[src/rtl/sdram_pkg.sv]
// Shared constants for the SDRAM init/refresh scheduler: command encodings,
// FSM states and default timing at 75 MHz.
package sdram_pkg;

    // Command encodings as {cs_n, ras_n, cas_n, we_n}
    localparam logic [3:0] CMD_NOP  = 4'b0111;
    localparam logic [3:0] CMD_PRE  = 4'b0010;
    localparam logic [3:0] CMD_REF  = 4'b0001;
    localparam logic [3:0] CMD_LMR  = 4'b0000;

    // A10 high selects precharge-all
    localparam logic [12:0] PRE_ALL_ADDR = 13'h0400;

    // Default timing in clocks at 75 MHz
    localparam int DEF_INIT_CYCLES  = 15000;   // 200 us power-up wait
    localparam int DEF_REF_INTERVAL = 585;     // 7.8 us refresh period
    localparam int DEF_T_RP         = 2;
    localparam int DEF_T_RFC        = 7;
    localparam int DEF_T_MRD        = 2;
    localparam logic [12:0] DEF_MODE_REG = 13'h020;  // CL2, burst 1, sequential

    localparam int WAIT_W = 16;
    localparam int DEBT_W = 3;

    typedef enum logic [2:0] {
        INIT_WAIT,
        INIT_PRE,
        INIT_REF,
        LOAD_MODE,
        IDLE,
        GRANT,
        REF_PRE,
        REF
    } state_t;

endpackage

[src/rtl/sdram_ref_timer.sv]
// Refresh interval timer plus saturating count of refreshes owed.
module sdram_ref_timer
    import sdram_pkg::*;
#(
    parameter int REF_INTERVAL = DEF_REF_INTERVAL
) (
    input  logic              i_clk,
    input  logic              i_rst,
    input  logic              i_en,
    input  logic              i_dec,
    output logic [DEBT_W-1:0] o_debt,
    output logic              o_expire
);

    localparam logic [WAIT_W-1:0] RELOAD   = WAIT_W'(REF_INTERVAL - 1);
    localparam logic [DEBT_W-1:0] DEBT_MAX = {DEBT_W{1'b1}};

    logic [WAIT_W-1:0] r_interval;
    logic [DEBT_W-1:0] r_debt;
    logic              w_expire;

    assign w_expire = i_en && (r_interval == '0);
    assign o_expire = w_expire;
    assign o_debt   = r_debt;

    // Down-counter: held at the reload value until enabled, then free-running
    always_ff @(posedge i_clk or posedge i_rst) begin
        if (i_rst) begin
            r_interval <= '0;
        end else if (!i_en || w_expire) begin
            r_interval <= RELOAD;
        end else begin
            r_interval <= r_interval - 1'b1;
        end
    end

    // Debt: +1 per expiry (saturating), -1 per completed refresh, both cancel
    always_ff @(posedge i_clk or posedge i_rst) begin
        if (i_rst) begin
            r_debt <= '0;
        end else begin
            case ({w_expire, i_dec})
                2'b10: if (r_debt != DEBT_MAX) r_debt <= r_debt + 1'b1;
                2'b01: if (r_debt != '0)       r_debt <= r_debt - 1'b1;
                default: r_debt <= r_debt;
            endcase
        end
    end

endmodule

[src/rtl/sdram_init_refresh_sched.sv]
// SDRAM power-up initialisation and auto-refresh scheduler that arbitrates
// the command bus between itself and a single requester.
module sdram_init_refresh_sched
    import sdram_pkg::*;
#(
    parameter int          INIT_CYCLES  = DEF_INIT_CYCLES,
    parameter int          REF_INTERVAL = DEF_REF_INTERVAL,
    parameter int          T_RP         = DEF_T_RP,
    parameter int          T_RFC        = DEF_T_RFC,
    parameter int          T_MRD        = DEF_T_MRD,
    parameter logic [12:0] MODE_REG     = DEF_MODE_REG
) (
    input  logic        sdram_clk,
    input  logic        sdram_rst,
    input  logic        user_req,
    input  logic [3:0]  user_cmd,
    input  logic [1:0]  user_ba,
    input  logic [12:0] user_addr,
    output logic        user_gnt,
    output logic        ref_pending,
    output logic        init_done,
    output logic        sdram_cke,
    output logic [3:0]  sdram_cmd,
    output logic [1:0]  sdram_ba,
    output logic [12:0] sdram_addr
);

    // Last count value of each wait (a state lasting N clocks ends at N-1)
    localparam logic [WAIT_W-1:0] LAST_INIT = WAIT_W'(INIT_CYCLES - 1);
    localparam logic [WAIT_W-1:0] CKE_ON    = WAIT_W'(INIT_CYCLES / 2);
    localparam logic [WAIT_W-1:0] LAST_RP   = WAIT_W'(T_RP - 1);
    localparam logic [WAIT_W-1:0] LAST_RFC  = WAIT_W'(T_RFC - 1);
    localparam logic [WAIT_W-1:0] LAST_MRD  = WAIT_W'(T_MRD - 1);

    state_t            r_state;
    state_t            w_state_next;
    logic [WAIT_W-1:0] r_wait_cnt;
    logic              r_second_ref;
    logic              r_init_done;
    logic              w_wait_clr;
    logic              w_debt_dec;
    logic [DEBT_W-1:0] w_debt;
    logic              w_expire;

    sdram_ref_timer #(
        .REF_INTERVAL (REF_INTERVAL)
    ) u_ref_timer (
        .i_clk    (sdram_clk),
        .i_rst    (sdram_rst),
        .i_en     (r_init_done),
        .i_dec    (w_debt_dec),
        .o_debt   (w_debt),
        .o_expire (w_expire)
    );

    // State, wait counter, init refresh count and init_done flag
    always_ff @(posedge sdram_clk or posedge sdram_rst) begin
        if (sdram_rst) begin
            r_state      <= INIT_WAIT;
            r_wait_cnt   <= '0;
            r_second_ref <= 1'b0;
            r_init_done  <= 1'b0;
        end else begin
            r_state <= w_state_next;
            if (w_wait_clr) begin
                r_wait_cnt <= '0;
            end else if (r_wait_cnt != {WAIT_W{1'b1}}) begin
                r_wait_cnt <= r_wait_cnt + 1'b1;
            end
            if (r_state == INIT_REF && r_wait_cnt == LAST_RFC) begin
                r_second_ref <= !r_second_ref;
            end
            if (r_state == LOAD_MODE && w_state_next == IDLE) begin
                r_init_done <= 1'b1;
            end
        end
    end

    // Next-state logic; every state change restarts the wait counter
    always_comb begin
        w_state_next = r_state;
        w_wait_clr   = 1'b0;
        w_debt_dec   = 1'b0;
        case (r_state)
            INIT_WAIT: if (r_wait_cnt == LAST_INIT) begin
                w_state_next = INIT_PRE;
                w_wait_clr   = 1'b1;
            end
            INIT_PRE: if (r_wait_cnt == LAST_RP) begin
                w_state_next = INIT_REF;
                w_wait_clr   = 1'b1;
            end
            INIT_REF: if (r_wait_cnt == LAST_RFC) begin
                w_wait_clr = 1'b1;
                if (r_second_ref) w_state_next = LOAD_MODE;
            end
            LOAD_MODE: if (r_wait_cnt == LAST_MRD) begin
                w_state_next = IDLE;
                w_wait_clr   = 1'b1;
            end
            IDLE: begin
                // Owed refresh wins over a simultaneous request
                if (w_debt != '0) begin
                    w_state_next = REF_PRE;
                    w_wait_clr   = 1'b1;
                end else if (user_req) begin
                    w_state_next = GRANT;
                    w_wait_clr   = 1'b1;
                end
            end
            GRANT: if (!user_req) begin
                w_state_next = IDLE;
                w_wait_clr   = 1'b1;
            end
            REF_PRE: if (r_wait_cnt == LAST_RP) begin
                w_state_next = REF;
                w_wait_clr   = 1'b1;
            end
            REF: if (r_wait_cnt == LAST_RFC) begin
                w_debt_dec = 1'b1;
                w_wait_clr = 1'b1;
                // Debt after this decrement is zero only if it was 1 and no
                // expiry lands in the same cycle
                if (w_debt == DEBT_W'(1) && !w_expire) w_state_next = IDLE;
            end
            default: begin
                w_state_next = INIT_WAIT;
                w_wait_clr   = 1'b1;
            end
        endcase
    end

    // Output mux: command on the first cycle of each command state, NOP after
    always_comb begin
        sdram_cke  = 1'b1;
        sdram_cmd  = CMD_NOP;
        sdram_ba   = 2'b00;
        sdram_addr = '0;
        case (r_state)
            INIT_WAIT: sdram_cke = (r_wait_cnt >= CKE_ON);
            INIT_PRE, REF_PRE: if (r_wait_cnt == '0) begin
                sdram_cmd  = CMD_PRE;
                sdram_addr = PRE_ALL_ADDR;
            end
            INIT_REF, REF: if (r_wait_cnt == '0) begin
                sdram_cmd = CMD_REF;
            end
            LOAD_MODE: if (r_wait_cnt == '0) begin
                sdram_cmd  = CMD_LMR;
                sdram_addr = MODE_REG;
            end
            GRANT: if (user_req) begin
                sdram_cmd  = user_cmd;
                sdram_ba   = user_ba;
                sdram_addr = user_addr;
            end
            default: sdram_cmd = CMD_NOP;
        endcase
    end

    assign user_gnt    = (r_state == GRANT);
    assign ref_pending = (w_debt != '0);
    assign init_done   = r_init_done;

endmodule
[config.mk]
export PLATFORM = ihp-sg13g2
export DESIGN_NAME = sdram_init_refresh_sched
export DESIGN_NICKNAME = d
export VERILOG_FILES = /design/src/rtl/sdram_pkg.sv /design/src/rtl/sdram_ref_timer.sv /design/src/rtl/sdram_init_refresh_sched.sv
export SDC_FILE = /design/constraint.sdc
export NUM_CORES = 1
export LEC_CHECK = 0
export BUFFER_PORTS_ARGS = -buffer_cell sg13g2_buf_2
export CORE_UTILIZATION = 40
export CTS_CLUSTER_DIAMETER = 150
export DETAILED_ROUTE_END_ITERATION = 8
export SYNTH_ARGS = -nofsm -noshare
export SYNTH_HDL_FRONTEND = slang
export SYNTH_SLANG_ARGS = --single-unit
export TNS_END_PERCENT = 1
[constraint.sdc]
create_clock -name sdram_clk -period 1.3 [get_ports sdram_clk]
set_input_delay 0.13 -clock sdram_clk [delete_from_list [all_inputs] [get_ports sdram_clk]]
set_output_delay 0.13 -clock sdram_clk [all_outputs]
set_load 0.01 [all_outputs]
==> impl_metrics.tcl, run 1 <==
set metrics [dict create \
    whs_ns 0.128 \
    period_minus_slack_ns 1.51 \
    synth-seq-cells 40 \
    final_layout_size_suffix_gt1_share_pct 26.4 \
    die_x_um 139 \
    setup_viol 21 \
    ir_drop_mv 3.66 \
    power.density_nw_per_um2 431 \
    clk_transition_reported_paths_ns 0.04 \
    start_util_pct 40.7 \
    rsz0062_at_grt "yes" \
    synth_xor_area_share_pct 6.09 \
    worst_slack_ns -0.209 \
    drc 0 \
    grt_pass1_vias 2252 \
    drv_slew 0 \
    synth_compound_area_share_pct 11.6 \
    grt_pass1_wl_mm 13.4 \
    syn-cell-area_um2 4290 \
    critPathMaxStageDelay_ns 0.19 \
    wl_mm 8.36 \
    fp-row-count 27 \
    dpl.hpwl_mm 6.55 \
    max_slew_margin_pct 89.1 \
    worstPathArrival_ns 1.38 \
    dieArea_um2 19200 \
    post-route-util_pct 51.0 \
    setup_tns_ns -2.70 \
    tap_cells 0 \
    cts-root-buf "buf_4" \
    synthMuxAreaShare_pct 0 \
    max_freq_mhz 663 \
    drv_fanout 0 \
    drt_iter0_drc 144 \
    grt_max_degree 9 \
    synthSimpleGateAreaFrac_pct 33.1 \
    gp_congestion 0.445 \
    cts_tree "done" \
    path_cells "nor4_2, nand4_1, buf_2, nor4_2, nand2_2, buf_1, o21ai_1, a21oi_1, buf_2" \
    vias 2244 \
    htree_levels 3 \
    fin_skew_ns 0.00651 \
    final_antenna_net_count 0 \
    cts_made_buffers 9 \
    endpoint_kind "output pin" \
    clkSinkCount 40 \
    fin_cells 386 \
    report.final.hold_viol_count 0 \
    dp.cells 375 \
    core_um2 10500 \
    clk_path_buf_depth 2 \
    hold_class "in2async" \
    grtUsageTotal_pct 6.09 \
    syn_inst 281 \
    clk_latency_ns 0.23 \
    die_h_um 139 \
    cp_max_fo 3 \
    nNetsFinal 410 \
    worst_pin_slew_ns 0.273 \
    critPathLaunchType "flip-flop" \
    synth_nets 303 \
    ctsHoldBuffers 0 \
    ys_seq_area_share_pct 45.7 \
    layout_common_cells "56 x buf_2, 42 x buf_1, 32 x nor2_1" \
    synth_cell_types 32 \
    antenna_found_initial 0 \
    syn_area_per_cell_um2 15.3 \
    wl_per_cell_um 21.7 \
    fin_crit_sh_pct 116 \
    ys_warn_count 1 \
    status "finished with violations" \
    final_common_cell "buf_2" \
    cp.required_ns 1.17 \
    synth_comb_area_leader "simple AND/OR/NAND/NOR gates" \
    cap_violations 0 \
    ios 45 \
    syn_to_final_growth_pct 25.3 \
    worst_r2r_path_depth 7 \
    cpMaxStageDelayCell "dfrbpq_2" \
    violations "negative setup slack" \
    grt_overflow 0 \
    total_leakage_power_uw 0.346 \
    portBuffers 44 \
    first_pass_iters 4 \
    path_class "reg2out" \
    viasPerCell 5.81 \
    n_antenna_cell 0 \
]
==> worst max-delay path: cells and delay by family, from the launching register on <==
kind	cells	cell delay (ns)
AO/OA/AOI/OAI	2	0.12
buffers and inverters	3	0.29
flip-flops	1	0.19
AND/OR/NAND/NOR	4	0.53
==> cells by family (layout without fill, tap and decap cells) <==
logic type	Yosys count	in the layout
AO/OA/AOI/OAI	50	50
flip-flops	40	40
XOR/XNOR	18	18
AND/OR/NAND/NOR	149	149
buffers and inverters	24	129
==> sequential cells by signal, indices dropped and copies added, names as in the netlist <==
| name | cells |
|---|---|
| u_ref_timer.r_interval | 16 |
| r_second_ref | 1 |
| init_done | 1 |
| r_wait_cnt | 16 |
| r_state | 3 |
| u_ref_timer.o_debt | 3 |
==> path summary, 6_finish.rpt <==
path / startpoint / end / slack, ns
setup / recovery: r_wait_cnt[4]$_DFFE_PP0P_ / sdram_cmd[1] / -0.21
hold / removal: sdram_rst / r_wait_cnt[15]$_DFFE_PP0P_ / 0.13
setup reg to reg: r_wait_cnt[8]$_DFFE_PP0P_ / u_ref_timer.o_debt[0]$_DFFE_PP0P_ / -0.03
hold reg to reg: r_second_ref$_DFFE_PP0P_ / r_second_ref$_DFFE_PP0P_ / 0.28
max in group asynchronous: sdram_rst / init_done$_DFFE_PP0P_ / 0.73
min in group sdram_clk: r_second_ref$_DFFE_PP0P_ / r_second_ref$_DFFE_PP0P_ / 0.28
==> cell usage after synthesis <==
master    count  area [um2]
nand2_1      20         145
nand3_1       8        72.6
nand4_1      12         131
or2_1         3        27.2
nor4_1        4        43.5
buf_4         1        14.5
and2_2        1        10.9
and4_1        3        43.5
nor3_1       16         145
nor4_2        5         109
or4_1         1        14.5
nand2b_2      1        14.5
xor2_1        5        72.6
or3_2         1        14.5
a21oi_1      19         172
or2_2         3        32.7
nor2_1       34         247
xnor2_1      13         189
dfrbpq_1     40        1960
o21ai_1      17         154
and2_1       17         154
and3_1        1        12.7
nand2b_1      2        18.1
a22oi_1       5        54.2
a21o_1        8         102
nor2b_1       9        81.6
a221oi_1      1        14.5
buf_1         5        36.3
nand3b_1      6        76.2
or3_1         2        25.4
buf_2         1        9.07
inv_1        17        92.5
==> final cells by class <==
cell class,instances,area [um2]
repair buffers,103,922
flip-flops and latches,40,1980
multi-input cells,217,2250
clock buffers,9,131
inverters,17,92.5
fillers,640,5160
==> what timing repair did <==
action / in CTS / in global routing
endpoints found under the setup margin: 26 / 50
hold endpoints to repair: 0 / 0
resized for setup: 5 / 30
setup buffers: 2 / 0
pin swaps: 3 / 14
==> layer usage <==
| metal | vias to the layer above | GRT usage (%) | routed length (um) |
|---|---|---|---|
| Metal3 | 35 | 8.42 | 3090 |
| Metal4 | 0 | 0 | 188 |
| Metal2 | 990 | 17.0 | 5090 |
| Metal5 | - | 0 | 0 |
| Metal1 | 1219 | - | - |
==> power breakdown <==
group          total, uW  switching (uW)  internal, uW
clock network        523             269           253
logic                144            75.3          68.2
registers           1650            5.44          1640
total               2320             350          1970
==> metrics by stage <==
step                      instance area (um2)  worst slack, ns  total power (uW)
final                                    5370           -0.209              2320
after detailed placement                 5070          -0.0454              1810
after CTS                                5250           -0.210              2320
after global routing                     5370           -0.346              2390
after floorplan                          4290          0.00286              1740
after global placement                   5070          0.00639              1810
Power figures use the tool's default switching activity.
==> inputs of run 2 (changes only) <==
--- a/config.mk
+++ b/config.mk
@@ -6,9 +6,10 @@
 export NUM_CORES = 1
 export LEC_CHECK = 0
 export BUFFER_PORTS_ARGS = -buffer_cell sg13g2_buf_2
-export CORE_UTILIZATION = 40
+export CORE_UTILIZATION = 51
 export CTS_CLUSTER_DIAMETER = 150
 export DETAILED_ROUTE_END_ITERATION = 8
+export PLACE_DENSITY = 0.78
 export SYNTH_ARGS = -nofsm -noshare
 export SYNTH_HDL_FRONTEND = slang
 export SYNTH_SLANG_ARGS = --single-unit
==> impl_metrics.tcl, run 2 (same netlist as run 1, synthesis figures left out) <==
set metrics [dict create \
    drv_fanout 0 \
    report.final.hold_viol_count 0 \
    clk_latency_ns 0.22 \
    max_freq_mhz 640 \
    setup_viol 22 \
    critPathLaunchType "flip-flop" \
    register_area_um2 1970 \
    nNetsFinal 414 \
    drc 0 \
    final_antenna_net_count 0 \
    drv_slew 0 \
    total_leakage_power_uw 0.187 \
    worst_slack_ns -0.262 \
    hold_class "in2async" \
    cts-root-buf "buf_4" \
    worstPathArrival_ns 1.43 \
    clkSinkCount 40 \
    fin_skew_ns 0.00704 \
    dp.cells 374 \
    fin_cells 390 \
    period_minus_slack_ns 1.56 \
    clk_transition_reported_paths_ns 0.05 \
    n_antenna_cell 0 \
    grt_max_degree 9 \
    cts_made_buffers 9 \
    top_layer "Metal4" \
    htree_levels 3 \
    wl_metal2_mm 5.44 \
    dpl_cell_area_um2 5040 \
    ctsHoldBuffers 0 \
    endpoint_kind "output pin" \
    fin_crit_sh_pct 120 \
    start_util_pct 54.1 \
    first_pass_iters 4 \
    cap_violations 0 \
    ir_drop_mv 3.86 \
    core_um2 7930 \
    tap_cells 0 \
    path_class "reg2out" \
    syn_to_final_growth_pct 24.5 \
    ios 45 \
    grt_overflow 0 \
    cp.required_ns 1.17 \
    cts_tree "done" \
    viasPerCell 5.92 \
    layout_common_cells "55 x buf_2, 49 x buf_1, 35 x dfrbpq_1" \
    multi_input_area_um2 2240 \
    max_slew_margin_pct 88.6 \
    post-route-util_pct 67.4 \
    dieArea_um2 16100 \
    fp-row-count 23 \
    wl_mm 8.77 \
    status "finished with violations" \
    grt_pass1_vias 2367 \
    setup_tns_ns -2.65 \
    drt_iter0_drc 196 \
    vias 2307 \
    worst_pin_slew_ns 0.287 \
    wl_per_cell_um 22.5 \
    antenna_found_initial 0 \
    grt_pass1_wl_mm 14.2 \
    reg.largest.list "r_wait_cnt: 16 flops, u_ref_timer.r_interval: 16 flops" \
    final_common_cell "buf_2" \
    gp_congestion 0.444 \
    power.density_nw_per_um2 432 \
    metal4WireLength_um 278 \
    rsz0062_at_grt "yes" \
    r2r_slack_ns -0.20 \
    metal3_length_mm 3.06 \
    clk_path_buf_depth 2 \
    cp_max_fo 3 \
    design_area_um2 5340 \
    grtUsageTotal_pct 7.73 \
    final_layout_size_suffix_gt1_share_pct 23.8 \
    dpl.hpwl_mm 6.84 \
    violations "negative setup slack" \
    die_h_um 127 \
    whs_ns 0.251 \
    die_x_um 127 \
    fillerInstances 412 \
    portBuffers 44 \
]
-- run 2: cell count changes in the layout (fill, tap and decap cells not counted), moves of 2 or more --
cell / delta
buf_1: +7
dfrbpq_1: +4
dfrbpq_2: -4
buf_8: -3
nor3_1: +2
nor3_2: -2
-- run 2: metal layers --
| metal | track usage [%] | vias to the layer above |
|---|---|---|
| Metal5 | 0 | - |
| Metal4 | 0 | 0 |
| Metal3 | 10.0 | 61 |
| Metal2 | 22.5 | 1022 |
| Metal1 | - | 1224 |
-- run 2: layout make-up --
cell class / count / area share (%)
clock buffer: 9 / 2.45
inverter: 17 / 1.73
multi-input combinational: 217 / 42.0
sequential: 40 / 36.9
timing repair buffer: 107 / 17.0
-- run 2: final timing paths --
check                                            from                                  end  cells after the start
min reg2reg                  r_second_ref$_DFFE_PP0P_             r_second_ref$_DFFE_PP0P_                      1
min                                         sdram_rst  u_ref_timer.r_interval[6]$_DFF_PP0_                      2
max in group asynchronous                   sdram_rst           r_wait_cnt[12]$_DFFE_PP0P_                      3
max                         r_wait_cnt[9]$_DFFE_PP0P_                         sdram_cmd[1]                      8
max reg2reg                r_wait_cnt[10]$_DFFE_PP0P_    u_ref_timer.o_debt[0]$_DFFE_PP0P_                      9
min in group sdram_clk       r_second_ref$_DFFE_PP0P_             r_second_ref$_DFFE_PP0P_                      1
-- run 2: what timing repair did --
item,CTS,global route
pin swaps,7,15
resized for setup,8,20
setup buffers,4,3
setup endpoints to repair,19,50
endpoints found under the hold margin,0,0
-- run 2: where the power goes --
part | total (uW) | internal, uW | switching (uW)
sequential | 1650 | 1640 | 5.97
combinational | 137 | 63.7 | 73.6
clock | 520 | 254 | 266
-- run 2: stage by stage --
stage                     power, uW  setup WS, ns
after global routing           2380        -0.420
after global placement         1800        0.0247
after CTS                      2310        -0.214
after detailed placement       1800       -0.0178
final                          2310        -0.262
after floorplan                1740       0.00286
-- run 2: worst max-delay path, stage by stage (launching register included) --
cell and delay (ns):
dfrbpq_2 0.19, nor4_2 0.18, nand4_1 0.24, nor4_2 0.18
nand2_1 0.11, buf_2 0.10, o21ai_1 0.04, a21oi_1 0.07
buf_2 0.09
==> inputs of run 3 (changes only) <==
--- a/config.mk
+++ b/config.mk
@@ -10,7 +10,8 @@
 export CTS_CLUSTER_DIAMETER = 150
 export DETAILED_ROUTE_END_ITERATION = 8
 export PLACE_DENSITY = 0.78
+export RECOVER_POWER = 25
 export SYNTH_ARGS = -nofsm -noshare
 export SYNTH_HDL_FRONTEND = slang
 export SYNTH_SLANG_ARGS = --single-unit
-export TNS_END_PERCENT = 1
+export TNS_END_PERCENT = 20
==> impl_metrics.tcl, run 3 (same netlist as run 1, synthesis figures left out) <==
set metrics [dict create \
    status "finished with violations" \
    violations "negative setup slack" \
    crit_path_frequent_cell "nor4_2" \
    period_minus_slack_ns 1.60 \
    cp-endpoint "sdram_addr[10]" \
    metal3_length_mm 3.11 \
    reg2reg_from "r_wait_cnt[10]$_DFFE_PP0P_" \
    clk_path_buf_depth 2 \
    dpl_cell_area_um2 5040 \
    power_uw 2300 \
    critPathLaunchType "flip-flop" \
    critPathMaxStageDelay_ns 0.25 \
    grtUsageTotal_pct 7.73 \
    cts_made_buffers 9 \
    rsz0062_at_grt "yes" \
    layout_common_cells "55 x buf_2, 50 x buf_1, 35 x dfrbpq_1" \
    cp.required_ns 1.17 \
    wl_per_cell_um 22.5 \
    cts_tree "done" \
    final_layout_size_suffix_gt1_share_pct 24.3 \
    power.density_nw_per_um2 429 \
    r2r_slack_ns -0.14 \
    portBuffers 44 \
    path_cells "nor4_2, nand4_1, nor4_2, buf_1, nand2_2, a21oi_1, a21o_1, buf_2" \
    die_x_um 127 \
    dpl.hpwl_mm 6.84 \
    metal4WireLength_um 322 \
    htree_levels 3 \
    clkSinkCount 40 \
    report.final.hold_viol_count 0 \
    grt_pass1_wl_mm 14.2 \
    wl_mm 8.79 \
    drv_slew 0 \
    grt_pass1_vias 2366 \
    total_leakage_power_uw 0.186 \
    n_antenna_cell 0 \
    max_freq_mhz 625 \
    dieArea_um2 16100 \
    nNetsFinal 415 \
    fin_skew_ns 0.00396 \
    drc 0 \
    drt_iter0_drc 192 \
    antenna_found_initial 0 \
    grt_max_degree 9 \
    tap_cells 0 \
    worstPathArrival_ns 1.47 \
    vias 2343 \
    final_antenna_net_count 0 \
    start_util_pct 54.1 \
    setup_viol 21 \
    clk_transition_reported_paths_ns 0.04 \
    gp_congestion 0.444 \
    r2r_end "u_ref_timer.o_debt[0]$_DFFE_PP0P_" \
    max_slew_margin_pct 88.4 \
    hold_class "in2async" \
    drv_fanout 0 \
    worst_pin_slew_ns 0.290 \
    ios 45 \
    die_h_um 127 \
    ir_drop_mv 3.86 \
    clk_latency_ns 0.22 \
    path_class "reg2out" \
    grt_overflow 0 \
    worst_slack_ns -0.300 \
    fin_crit_sh_pct 123 \
    core_um2 7930 \
    worst_r2r_path_depth 8 \
    wl_metal2_mm 5.36 \
    cap_violations 0 \
    endpoint_kind "output pin" \
    viasPerCell 5.99 \
    cpMaxStageDelayCell "nand4_1" \
    first_pass_iters 4 \
    crit_path_start "r_wait_cnt[9]$_DFFE_PP0P_" \
    final_common_cell "buf_2" \
    reg.largest.list "r_wait_cnt: 16 flops, u_ref_timer.r_interval: 16 flops" \
    cts-root-buf "buf_4" \
    fp-row-count 23 \
    cp_max_fo 3 \
    syn_to_final_growth_pct 25.2 \
    design_area_um2 5370 \
]
run 3: where the power goes:
group | switching [uW] | internal (uW)
sequential | 5.86 | 1640
clock | 261 | 254
combinational | 75.7 | 64.9
total | 343 | 1960
run 3: per-stage QoR:
step | cells | utilization, % | setup slack, ns | TNS (ns) | hold slack, ns
finish | 391 | 67.7 | -0.300 | -2.51 | 0.252
global route | 391 | 67.7 | -0.425 | -6.74 | 0.244
CTS | 387 | 66.1 | -0.214 | -2.20 | 0.239
detailed placement | 374 | 63.6 | -0.0178 | -0.0182 | 0.280
global placement | 374 | 63.6 | 0.0247 | 0 | 0.275
floorplan | 281 | - | 0.00286 | 0 | 0.261
run 3: worst min-delay path by stage:
| stage | startpoint | end | slack, ns |
|---|---|---|---|
| final | sdram_rst | u_ref_timer.r_interval[6]$_DFF_PP0_ | 0.25 |
| after global routing | sdram_rst | u_ref_timer.r_interval[6]$_DFF_PP0_ | 0.24 |
| after CTS | sdram_rst | u_ref_timer.r_interval[5]$_DFF_PP0_ | 0.24 |
| after detailed placement | r_second_ref$_DFFE_PP0P_ | r_second_ref$_DFFE_PP0P_ | 0.28 |
| after global placement | r_second_ref$_DFFE_PP0P_ | r_second_ref$_DFFE_PP0P_ | 0.28 |
| after floorplan | r_second_ref$_DFFE_PP0P_ | r_second_ref$_DFFE_PP0P_ | 0.26 |
run 3: repair_timing:
| action | in CTS | in global routing |
|---|---|---|
| setup endpoints to repair | 19 | 50 |
| hold buffers | 0 | 0 |
| resized for setup | 8 | 23 |
| pin swaps | 7 | 19 |
| setup buffers | 4 | 6 |
run 3: final cells by class:
class,count,area (um2)
fillers,408,2560
multi-input cells,217,2250
flip-flops and latches,40,1970
repair buffers,108,924
clock buffers,9,131
inverters,17,92.5
run 3: metal layers:
layer / vias to the layer above / share of wire, % / track usage (%)
Metal1: 1228 / - / -
Metal4: 0 / 3.7 / 0
Metal3: 62 / 35 / 10.0
Metal5: - / 0 / 0
Metal2: 1053 / 61 / 22.5
run 3: critical path, delay by kind of cell, from the launching register on:
kind / cells / cell delay [ns]
buf+inv: 2 / 0.21
simple gates: 4 / 0.68
flops: 1 / 0.20
compound gates: 2 / 0.16
